`src/rtl/regfile_bypass_mp.sv`:
```
// -----------------------------------------------------------------------------
// regfile_bypass_mp
// Multi-read-port register file with two write ports, same-cycle
// write-to-read forwarding, an optional hardwired-zero register 0 and sticky
// error status.
//
// Ports
//   clk            single clock, all state updates on the rising edge
//   rst            asynchronous active-low reset
//   rd_en[NRD]     per-port read-valid qualifier (only affects uninit_rd)
//   rd_sel         read selects, port i at [i*ADDR_W +: ADDR_W]
//   rd_data        combinational read data, port i at [i*WIDTH +: WIDTH]
//   wr0_*/wr1_*    write ports; port 1 wins on a same-register dual write
//   bypass_dis     1 = reads return stored content, ignoring pending writes
//   err_clr        synchronous clear of the sticky flags
//   wr_conflict    sticky: same-register dual write seen
//   uninit_rd      sticky: enabled read of a never-written register
//   err            wr_conflict OR uninit_rd
// -----------------------------------------------------------------------------
module regfile_bypass_mp #(
  parameter int WIDTH    = 16,
  parameter int ADDR_W   = 3,
  parameter int NRD      = 2,
  parameter int ZERO_REG = 0
) (
  input  logic                    clk,
  input  logic                    rst,
  input  logic [NRD-1:0]          rd_en,
  input  logic [NRD*ADDR_W-1:0]   rd_sel,
  output logic [NRD*WIDTH-1:0]    rd_data,
  input  logic                    wr0_en,
  input  logic [ADDR_W-1:0]       wr0_sel,
  input  logic [WIDTH-1:0]        wr0_data,
  input  logic                    wr1_en,
  input  logic [ADDR_W-1:0]       wr1_sel,
  input  logic [WIDTH-1:0]        wr1_data,
  input  logic                    bypass_dis,
  input  logic                    err_clr,
  output logic                    wr_conflict,
  output logic                    uninit_rd,
  output logic                    err
);

  localparam int                DEPTH    = 2**ADDR_W;
  localparam bit                ZR       = (ZERO_REG != 32'sd0);
  localparam logic [ADDR_W-1:0] ZERO_SEL = {ADDR_W{1'b0}};

  logic [WIDTH-1:0]             r_regs [DEPTH];
  logic [DEPTH-1:0]             r_mask;
  logic                         r_wr_conflict;
  logic                         r_uninit_rd;
  logic                         r_err;

  logic                         w_wr0_act;
  logic                         w_wr1_act;
  logic                         w_conflict_evt;
  logic                         w_wr0_store;
  logic                         w_uninit_evt;
  logic                         w_conflict_nxt;
  logic                         w_uninit_nxt;
  logic [NRD-1:0][ADDR_W-1:0]   w_sel;
  logic [NRD-1:0]               w_is_zero;
  logic [NRD-1:0]               w_hit0;
  logic [NRD-1:0]               w_hit1;
  logic [NRD*WIDTH-1:0]         w_rd_data;

  // A write is live only out of reset and never to a hardwired-zero register,
  // so it neither stores, forwards nor raises a conflict in those cases.
  assign w_wr0_act      = wr0_en & rst & ~(ZR & (wr0_sel == ZERO_SEL));
  assign w_wr1_act      = wr1_en & rst & ~(ZR & (wr1_sel == ZERO_SEL));
  assign w_conflict_evt = w_wr0_act & w_wr1_act & (wr0_sel == wr1_sel);
  assign w_wr0_store    = w_wr0_act & ~w_conflict_evt;

  // Read muxes with forwarding (port 1 data wins) and uninitialised-read detection.
  always_comb begin
    w_sel        = '0;
    w_is_zero    = '0;
    w_hit0       = '0;
    w_hit1       = '0;
    w_rd_data    = '0;
    w_uninit_evt = 1'b0;
    for (int i = 0; i < NRD; i++) begin
      w_sel[i]     = rd_sel[i*ADDR_W +: ADDR_W];
      w_is_zero[i] = ZR & (w_sel[i] == ZERO_SEL);
      w_hit0[i]    = ~bypass_dis & w_wr0_act & (wr0_sel == w_sel[i]);
      w_hit1[i]    = ~bypass_dis & w_wr1_act & (wr1_sel == w_sel[i]);
      if (!rst) begin
        w_rd_data[i*WIDTH +: WIDTH] = {WIDTH{1'b0}};
      end else if (w_is_zero[i]) begin
        w_rd_data[i*WIDTH +: WIDTH] = {WIDTH{1'b0}};
      end else if (w_hit1[i]) begin
        w_rd_data[i*WIDTH +: WIDTH] = wr1_data;
      end else if (w_hit0[i]) begin
        w_rd_data[i*WIDTH +: WIDTH] = wr0_data;
      end else begin
        w_rd_data[i*WIDTH +: WIDTH] = r_regs[w_sel[i]];
      end
      // A forwarded value counts as initialised data for this read.
      if (rst && rd_en[i] && !w_is_zero[i] && !r_mask[w_sel[i]] &&
          !(w_hit0[i] | w_hit1[i])) begin
        w_uninit_evt = 1'b1;
      end else begin
        w_uninit_evt = w_uninit_evt;
      end
    end
  end

  assign rd_data = w_rd_data;

  // Next-state of the sticky flags: a new event beats a same-edge clear.
  always_comb begin
    w_conflict_nxt = r_wr_conflict;
    w_uninit_nxt   = r_uninit_rd;
    if (w_conflict_evt) begin
      w_conflict_nxt = 1'b1;
    end else if (err_clr) begin
      w_conflict_nxt = 1'b0;
    end else begin
      w_conflict_nxt = r_wr_conflict;
    end
    if (w_uninit_evt) begin
      w_uninit_nxt = 1'b1;
    end else if (err_clr) begin
      w_uninit_nxt = 1'b0;
    end else begin
      w_uninit_nxt = r_uninit_rd;
    end
  end

  // Register array and written mask; port 1 is applied last so it wins.
  always_ff @(posedge clk or negedge rst) begin
    if (!rst) begin
      for (int k = 0; k < DEPTH; k++) begin
        r_regs[k] <= {WIDTH{1'b0}};
      end
      r_mask <= {DEPTH{1'b0}};
    end else begin
      if (w_wr0_store) begin
        r_regs[wr0_sel] <= wr0_data;
        r_mask[wr0_sel] <= 1'b1;
      end
      if (w_wr1_act) begin
        r_regs[wr1_sel] <= wr1_data;
        r_mask[wr1_sel] <= 1'b1;
      end
    end
  end

  // Sticky status flags; err is registered alongside so it is glitch-free.
  always_ff @(posedge clk or negedge rst) begin
    if (!rst) begin
      r_wr_conflict <= 1'b0;
      r_uninit_rd   <= 1'b0;
      r_err         <= 1'b0;
    end else begin
      r_wr_conflict <= w_conflict_nxt;
      r_uninit_rd   <= w_uninit_nxt;
      r_err         <= w_conflict_nxt | w_uninit_nxt;
    end
  end

  assign wr_conflict = r_wr_conflict;
  assign uninit_rd   = r_uninit_rd;
  assign err         = r_err;

endmodule
```
`config.mk`:
```
export PLATFORM = ihp-sg13g2
export DESIGN_NAME = regfile_bypass_mp
export DESIGN_NICKNAME = d
export VERILOG_FILES = /design/src/rtl/regfile_bypass_mp.sv
export SDC_FILE = /design/constraint.sdc
export NUM_CORES = 1
export LEC_CHECK = 0
export BUFFER_PORTS_ARGS = -buffer_cell sg13g2_buf_4
export CORE_ASPECT_RATIO = 0.7
export CORE_MARGIN = 20
export CORE_UTILIZATION = 45
export DETAILED_ROUTE_END_ITERATION = 16
export GPL_ROUTABILITY_DRIVEN = 0
export SYNTH_ARGS = -nofsm -noshare
export SYNTH_HDL_FRONTEND = slang
export SYNTH_SLANG_ARGS = --single-unit
```
`constraint.sdc`:
```
create_clock -name clk -period 3.4 [get_ports clk]
set_input_delay 0.68 -clock clk [delete_from_list [all_inputs] [get_ports clk]]
set_output_delay 0.68 -clock clk [all_outputs]
set_load 0.05 [all_outputs]
```
==> out/qor.txt, run 1 <==
Setup_tns = 0 ns
Area contributors post-synth = dfrbpq_1 (38%), mux2_1 (27%), mux4_1 (14%)
Simple-Gate Fraction of Synth Area = 8.47%
Initial antenna violation count = 0
CTS sink cnt = 139
Static leakage = 1280 nW
Remaining DRCs = 0
Worst EP arrival = 2.35 ns
Startpoint Class = input pin
Failing checks = max-fanout violations
DR vias = 7394
Clock-pin slew on the worst setup and hold paths = 0.02 ns
DR vias/cell = 7.08
Worst Hold Class = flip-flop to flip-flop
CTS buffer count = 49
Unrepaired setup endpoints after global routing = false
Postcts setup bufs = 0
Area Growth Syn to Fin = 16.2%
Synthesis-stage register bit count = 139
N_diodes = 0
MaxCap Viol Count = 0
Final Max Tran Viols = 0
Relative slew slack = 61.4%
Ratio of cells with drive above 1 in the final layout = 14.5%
Primary FF master, synth = dfrbpq_1
Largest family of logic cells by synthesized area = multiplexers
Worst Skew = 0.00330 ns
Status = complete, but fails checks
Slowest CP cell = nor4_2
Die W = 279 um
Fillers = 2022
Max Fclk = 330 MHz
Vias in the first global route = 7882
Placed cell count = 984
Clk buf depth = 3
Pwr dens = 300 mW/mm^2
CP max stage delay = 0.50 ns
Tot GR Track Use = 9.94%
Complex-gate fraction of the synthesized area = 4.77%
Peak VDD IR = 5180 uV
Post-Syn Nets = 897
Crit path cell chain = buf_4 > nand3b_1 > nor4_2 > buf_2 > buf_2 > a21oi_1 > o21ai_1 > and3_1 > buf_4
Nets = 1087
TritonCTS clock tree = built
DR iter-0 viols = 328
First-pass GRT wire length = 63900 um
Synth area leader = dfrbpq_1
Hold buffer count at cts = 0
Post-route ant nets = 0
Xor and xnor area share after synthesis = 1.21%
WP data required = 2.72 ns
Core area = 0.0387 mm^2
Row cnt = 43
Multiplexer share of the synthesized area = 41.0%
Crit Path Category = input pin to output pin
Die height = 207 um
Final Setup Violations = 0
Multi-input gate area = 0.00994 mm^2
Root Driver = buf_8
IO buf count = 86
Global route overflow = 0
Source-to-sink clock delay at the later pin of the worst-skew pair = 0.37 ns
Mapped Avg Cell Area = 21.2 um^2
Netlist Area Pre-Place = 0.0179 mm^2
Slew @ Worst Pin = 0.968 ns
Register area share after synthesis = 38.0%
Crit-path max FO = 8
Drt pass-1 iters = 5
Gate Count Post-Synth = 845
Final period util = 89.2%
Register area = 0.00681 mm^2
Tapcells = 0
Dpl hpwl = 32900 um
Fin cells = 1044
Drt total wl = 43500 um
Yosys top cell area share = 38.0%
Largest net degree at the start of global routing = 17
Starting Density = 46.3%
Htree depth = 5
Die area = 0.0577 mm^2
Yosys cell types = 25
Max-fanout violation count = 1
# IOs = 87
CP endpoint kind = output pin
WL/cell = 41.7 um
Gates resized, CTS repair = 0
Fin crit period = 3.03 ns
Final Hold Vio Count = 0
YS warnings = 1
==> logic make-up (layout without fill, tap and decap cells) <==
| logic type | Yosys count | in the layout |
|---|---|---|
| simple gates | 151 | 151 |
| xor+xnor | 15 | 15 |
| compound gates | 94 | 94 |
| buf+inv | 116 | 315 |
| flops | 139 | 139 |
| mux | 330 | 330 |
==> routing by layer <==
metal	routed length, um	global-route usage (%)	vias to the layer above
Metal3	22700	18.8	148
Metal1	-	-	3685
Metal5	0	0	-
Metal4	749	0	0
Metal2	20100	21.1	3561
==> cell usage after synthesis, drive strengths merged, types with 5 or more instances <==
library cell  number
nand3b             5
nor2b             30
nand2b            35
buf              112
a21oi             60
xor2              12
nor3               8
dfrbpq           139
and3              31
mux2             262
mux4              68
o21ai             33
nor2              12
nand3              6
nand2             12
==> placed cells by master, fill, tap and decap left out <==
master    netlist  routed
nand2_1        12      12
xnor2_1         3       3
buf_4          14      87
buf_2          40       8
nand2b_1       35      35
a22oi_1         1       1
buf_8          11      36
and2_1          3       3
buf_1          47     153
nand4_1         4       4
nor2_1         12      12
nor3_1          8       8
mux4_1         68      68
nand3b_1        5       5
nand3_1         6       6
buf_16          0      16
inv_1           4      15
nor4_2          4       4
or3_1           1       1
o21ai_1        33      33
mux2_1        262     262
xor2_1         12      12
nor2b_1        30      30
and3_1         31      31
dfrbpq_1      139     139
a21oi_1        60      60
==> layout make-up <==
type / count / share of cell area [%]
Multi-Input combinational cell: 590 / 47.7
Sequential cell: 139 / 32.7
Timing Repair Buffer: 251 / 12.1
Clock buffer: 49 / 7.21
Clock inverter: 11 / 0.287
Inverter: 4 / 0.104
==> flip-flops by register name, summed over array words and instances (netlist names) <==
signal,count
err,1
r_mask,8
r_regs,128
uninit_rd,1
wr_conflict,1
==> stage by stage <==
stage          hold slack [ns]  setup WS [ns]  utilization, %  area, um^2  power [mW]
2_1_floorplan            0.300           1.03               -       17900        3.88
3_3_place_gp             0.301          0.343            49.8       19300        4.20
3_5_place_dp             0.307          0.399            49.8       19300        4.22
4_1_cts                  0.314          0.377            53.9       20800        6.24
5_1_grt                  0.341          0.288            53.9       20800        6.45
6_report                 0.311          0.369            53.9       20800        6.25
==> path summary, 6_finish.rpt <==
path / slack, ns / depth (start not counted) / startpoint / endpoint
min in group asynchronous: 1.05 / 3 / rst / r_regs[85]
worst min register to register: 0.31 / 2 / wr_conflict / wr_conflict
worst max register to register: 2.46 / 5 / r_mask[7] / err
worst max-delay path: 0.37 / 9 / rst / rd_data[5]
max in group asynchronous: 1.18 / 9 / rst / r_regs[125]
worst min-delay path: 0.31 / 2 / wr_conflict / wr_conflict
==> critical path: cells and delay by family <==
kind	cells	cell delay, ns
AO/OA/AOI/OAI	2	0.17
AND/OR/NAND/NOR	3	0.82
buffers and inverters	4	0.68
==> power by group <==
group	switching (mW)	total (mW)	internal, mW
clock network	0.622	2.03	1.40
registers	0.211	2.94	2.72
logic	0.500	1.29	0.792
Note: power is estimated with default switching activity, not from simulation.
==> run 2, diff against run 1 <==
Settings changed: CORE_UTILIZATION 45 to 55, PLACE_DENSITY from default to 0.78.
==> run 2 against run 1 <==
Net effect: the flow still finishes with violations (max-fanout violations); largest power group unchanged; highest routed layer is now Metal5; worst setup slack got worse by 0.011 ns; die area decreased by 15%; clock power about the same.
==> out/qor.txt, run 2 (synthesized netlist as in run 1, its figures left out) <==
Vias in the first global route = 7923
Setup_tns = 0 ns
Slowest CP cell = nor4_2
Slew @ Worst Pin = 0.722 ns
Area Growth Syn to Fin = 16.2%
Peak VDD IR = 3770 uV
# IOs = 87
Largest Register = r_regs
Bufs and invs on worst path = 4
Max Fclk = 329 MHz
Static leakage = 862 nW
Worst EP arrival = 2.36 ns
Postcts setup bufs = 0
Unrepaired setup endpoints after global routing = false
Most common cell after layout, fill and taps aside = mux2_1
Relative slew slack = 71.2%
Final period util = 89.5%
DR vias = 7507
Drt total wl = 41100 um
Status = complete, but fails checks
Internal cell power = 4.92 mW
CTS sink cnt = 139
Max-fanout violation count = 1
Global route overflow = 0
Sw Ratio = 21.5%
Crit-path leading delay family = simple AND/OR/NAND/NOR gates
Power, Total = 6.26 mW
Metal3 wire length = 20100 um
Crit path cell chain = buf_4 > buf_1 > nand3b_1 > nor4_2 > buf_2 > a21oi_1 > o21ai_1 > and3_1 > buf_4
Clk buf depth = 3
DR vias/cell = 7.19
Source-to-sink clock delay at the later pin of the worst-skew pair = 0.37 ns
Crit Path Category = input pin to output pin
Die height = 191 um
Row cnt = 39
Largest net degree at the start of global routing = 17
Most frequent cells in the layout = mux2_1 (262), buf_1 (146), dfrbpq_1 (139)
Routed Metal4 length = 1090 um
DR iter-0 viols = 458
Startpoint Class = input pin
Pwr dens = 301 mW/mm^2
Die area = 0.0489 mm^2
Biggest regs = r_regs: 128 flops, r_mask: 8 flops
CP endpoint kind = output pin
Ratio of cells with drive above 1 in the final layout = 15.1%
Crit-path most repeated cell = buf_4
Combinational fraction of design power = 20.6%
MaxCap Viol Count = 0
Tapcells = 0
CTS buffer count = 49
Net Switching = 1.34 mW
Sequential power share = 47.1%
Htree depth = 5
Core area = 0.0318 mm^2
First-pass GRT wire length = 61700 um
Max reg flops = 128
N_diodes = 0
Clock share of power = 32.3%
Starting Density = 56.4%
Final Hold Vio Count = 0
Root Driver = buf_8
Drt pass-1 iters = 4
Worst Skew = 0.00419 ns
TritonCTS clock tree = built
Die W = 256 um
Hold buffer count at cts = 0
Final Setup Violations = 0
Post-route ant nets = 0
Tot GR Track Use = 11.1%
Initial antenna violation count = 0
WL/cell = 39.4 um
CP max stage delay = 0.55 ns
Remaining DRCs = 0
Failing checks = max-fanout violations
Nets = 1087
WP data required = 2.72 ns
Worst Hold Class = flip-flop to flip-flop
Dpl hpwl = 30900 um
Fin crit period = 3.04 ns
Metal2 WL = 19900 um
Gates resized, CTS repair = 0
Final Max Tran Viols = 0
Crit-path max FO = 8
IO buf count = 86
Clock-pin slew on the worst setup and hold paths = 0.02 ns
-- run 2: layer usage --
metal   track usage, %  up-vias  part of all wire [%]
Metal5               0        -                 0.027
Metal4           0.108        3                   2.7
Metal3            19.6      180                    49
Metal2            25.2     3639                    48
Metal1               -     3685                     -
-- run 2: worst register-to-register path, stage delays in order, from the launching register on --
cell and delay [ns]:
dfrbpq_1 0.20, mux4_1 0.18, nand2b_1 0.08, o21ai_1 0.09, a22oi_1 0.18, nand3b_1 0.12
-- run 2: area by class of cell --
cell class	instances	area [um^2]
timing repair buffer	251	2500
clock inverter	11	59.9
sequential	139	6810
fill	1417	10900
clock buffer	49	1500
multi-input combinational	590	9940
inverter	4	21.8
-- run 2: power groups by stage --
stage	logic [mW]	registers [mW]	clock network, mW
floorplan	1.01	2.87	0
global placement	1.25	2.94	0
detailed placement	1.27	2.95	0
CTS	1.29	2.94	2.01
global route	1.37	2.98	2.10
finish	1.29	2.95	2.02
-- run 2: path summary, 6_finish.rpt --
path	slack, ns	depth (start not counted)	endpoint	startpoint
worst min register to register	0.31	2	wr_conflict	wr_conflict
max in group asynchronous	1.14	8	r_regs[42]	rst
worst min-delay path	0.31	2	wr_conflict	wr_conflict
min in group asynchronous	0.69	2	r_regs[46]	rst
worst max register to register	2.42	5	err	r_mask[6]
worst max-delay path	0.36	9	rd_data[8]	rst
-- run 2: per-stage QoR --
| step | utilization, % | cells | hold WS, ns | area (um^2) | worst slack, ns |
|---|---|---|---|---|---|
| 2_1_floorplan | - | 845 | 0.300 | 17900 | 1.03 |
| 3_5_place_dp | 60.6 | 984 | 0.302 | 19300 | 0.364 |
| 6_report | 65.6 | 1044 | 0.307 | 20800 | 0.358 |
| 4_1_cts | 65.6 | 1044 | 0.309 | 20800 | 0.360 |
| 5_1_grt | 65.6 | 1044 | 0.338 | 20800 | 0.243 |
| 3_3_place_gp | 60.6 | 984 | 0.298 | 19300 | 0.476 |
==> run 3, diff against run 2 <==
Settings changed: MAX_ROUTING_LAYER from default to Metal4.
==> run 3 against run 2 <==
Net effect: the flow still finishes with violations (max-fanout violations); final area stayed put; first-iteration DRC count down 2.8%; combinational power about the same; core utilization unchanged; maximum frequency shrank 0.98%; critical path type unchanged; largest cell class unchanged; highest routed layer is now Metal4.
==> out/qor.txt, run 3 (synthesized netlist as in run 1, its figures left out) <==
CTS sink cnt = 139
Ratio of cells with drive above 1 in the final layout = 15.1%
N_diodes = 0
Clk buf depth = 3
First-pass GRT wire length = 61900 um
Final Max Tran Viols = 0
Worst setup path end = rd_data[8]
Most frequent cells in the layout = mux2_1 (262), buf_1 (146), dfrbpq_1 (139)
Drt total wl = 41200 um
Worst setup startpoint = rst
Status = complete, but fails checks
DR vias/cell = 7.26
Place WS = 0.364 ns
DR iter-0 viols = 445
Gates resized, CTS repair = 0
Tapcells = 0
Initial antenna violation count = 0
Die W = 256 um
Row cnt = 39
Post-route ant nets = 0
Slew @ Worst Pin = 0.720 ns
Drt pass-1 iters = 5
Starting Density = 56.4%
CP endpoint kind = output pin
Fillers = 1417
Global route overflow = 0
Hold buffer count at cts = 0
Max-fanout violation count = 1
Postcts setup bufs = 0
Pwr dens = 301 mW/mm^2
Worst EP arrival = 2.39 ns
Root Driver = buf_8
Power, Total = 6.26 mW
Final period util = 90.4%
Relative slew slack = 71.3%
DR vias = 7583
Area Growth Syn to Fin = 16.2%
R2r startpoint = r_mask[7]
Tot GR Track Use = 15.4%
Worst Skew = 0.00379 ns
Crit-path max FO = 8
Fin crit period = 3.07 ns
Vias in the first global route = 7929
R2R depth = 5
IO buf count = 86
Static leakage = 862 nW
Setup ws final = 0.328 ns
Htree depth = 5
Metal3 wire length = 20200 um
Metal2 WL = 19800 um
Failing checks = max-fanout violations
Worst Hold Class = flip-flop to flip-flop
Max reg flops = 128
Routed Metal4 length = 1200 um
CTS buffer count = 49
Die height = 191 um
Peak VDD IR = 3770 uV
Crit Reg-Reg Endpoint = err
Biggest regs = r_regs: 128 flops, r_mask: 8 flops
Nets = 1087
Remaining DRCs = 0
Unrepaired setup endpoints after global routing = false
TritonCTS clock tree = built
MaxCap Viol Count = 0
Largest net degree at the start of global routing = 17
Startpoint Class = input pin
Die area = 0.0489 mm^2
Max Fclk = 325 MHz
Source-to-sink clock delay at the later pin of the worst-skew pair = 0.37 ns
Crit Path Category = input pin to output pin
# IOs = 87
Hold Path Stages = 2
R2R Setup Slk = 2.43 ns
Largest Register = r_regs
Clock-pin slew on the worst setup and hold paths = 0.02 ns
Core area = 0.0318 mm^2
Final Hold Vio Count = 0
Final Setup Violations = 0
WL/cell = 39.4 um
WP data required = 2.72 ns
Setup_tns = 0 ns
Most common cell after layout, fill and taps aside = mux2_1
Dpl hpwl = 30900 um
[run 3: cell counts in the layout (fill, tap and decap cells not counted)]
Identical to the previous run, type by type.
[run 3: metal layers]
layer | part of all wire [%] | GRT usage, %
Metal4 | 2.9 | 0.108
Metal5 | 0 | -
Metal2 | 48 | 25.4
Metal3 | 49 | 19.5
[run 3: layout make-up]
cell class	count	area (um^2)	area share [%]
repair buffers	251	2500	12.0
clock inverters	11	59.9	0.287
clock buffers	49	1500	7.22
multi-input cells	590	9940	47.7
flip-flops and latches	139	6810	32.7
inverters	4	21.8	0.105
[run 3: critical path: stages]
cell and delay (ns):
buf_4 0.10, buf_1 0.16, nand3b_1 0.18, nor4_2 0.57
buf_2 0.28, a21oi_1 0.07, o21ai_1 0.07, and3_1 0.16
buf_4 0.13
[run 3: power by group]
group / switching, mW / internal, mW
Sequential: 0.224 / 2.72
Combinational: 0.501 / 0.790
Clock: 0.618 / 1.40
[run 3: worst min path at each step]
stage	from	to	slack [ns]
floorplan	r_mask[1]	r_mask[1]	0.30
global placement	uninit_rd	uninit_rd	0.30
detailed placement	wr_conflict	wr_conflict	0.30
CTS	wr_conflict	wr_conflict	0.31
global route	uninit_rd	uninit_rd	0.34
finish	wr_conflict	wr_conflict	0.31
[run 3: stage by stage]
stage / utilization (%) / hold WS, ns / std cells / cell area, um^2
floorplan: - / 0.300 / 845 / 17900
global placement: 60.6 / 0.298 / 984 / 19300
detailed placement: 60.6 / 0.302 / 984 / 19300
CTS: 65.6 / 0.309 / 1044 / 20800
global route: 65.6 / 0.338 / 1044 / 20800
finish: 65.6 / 0.307 / 1044 / 20800
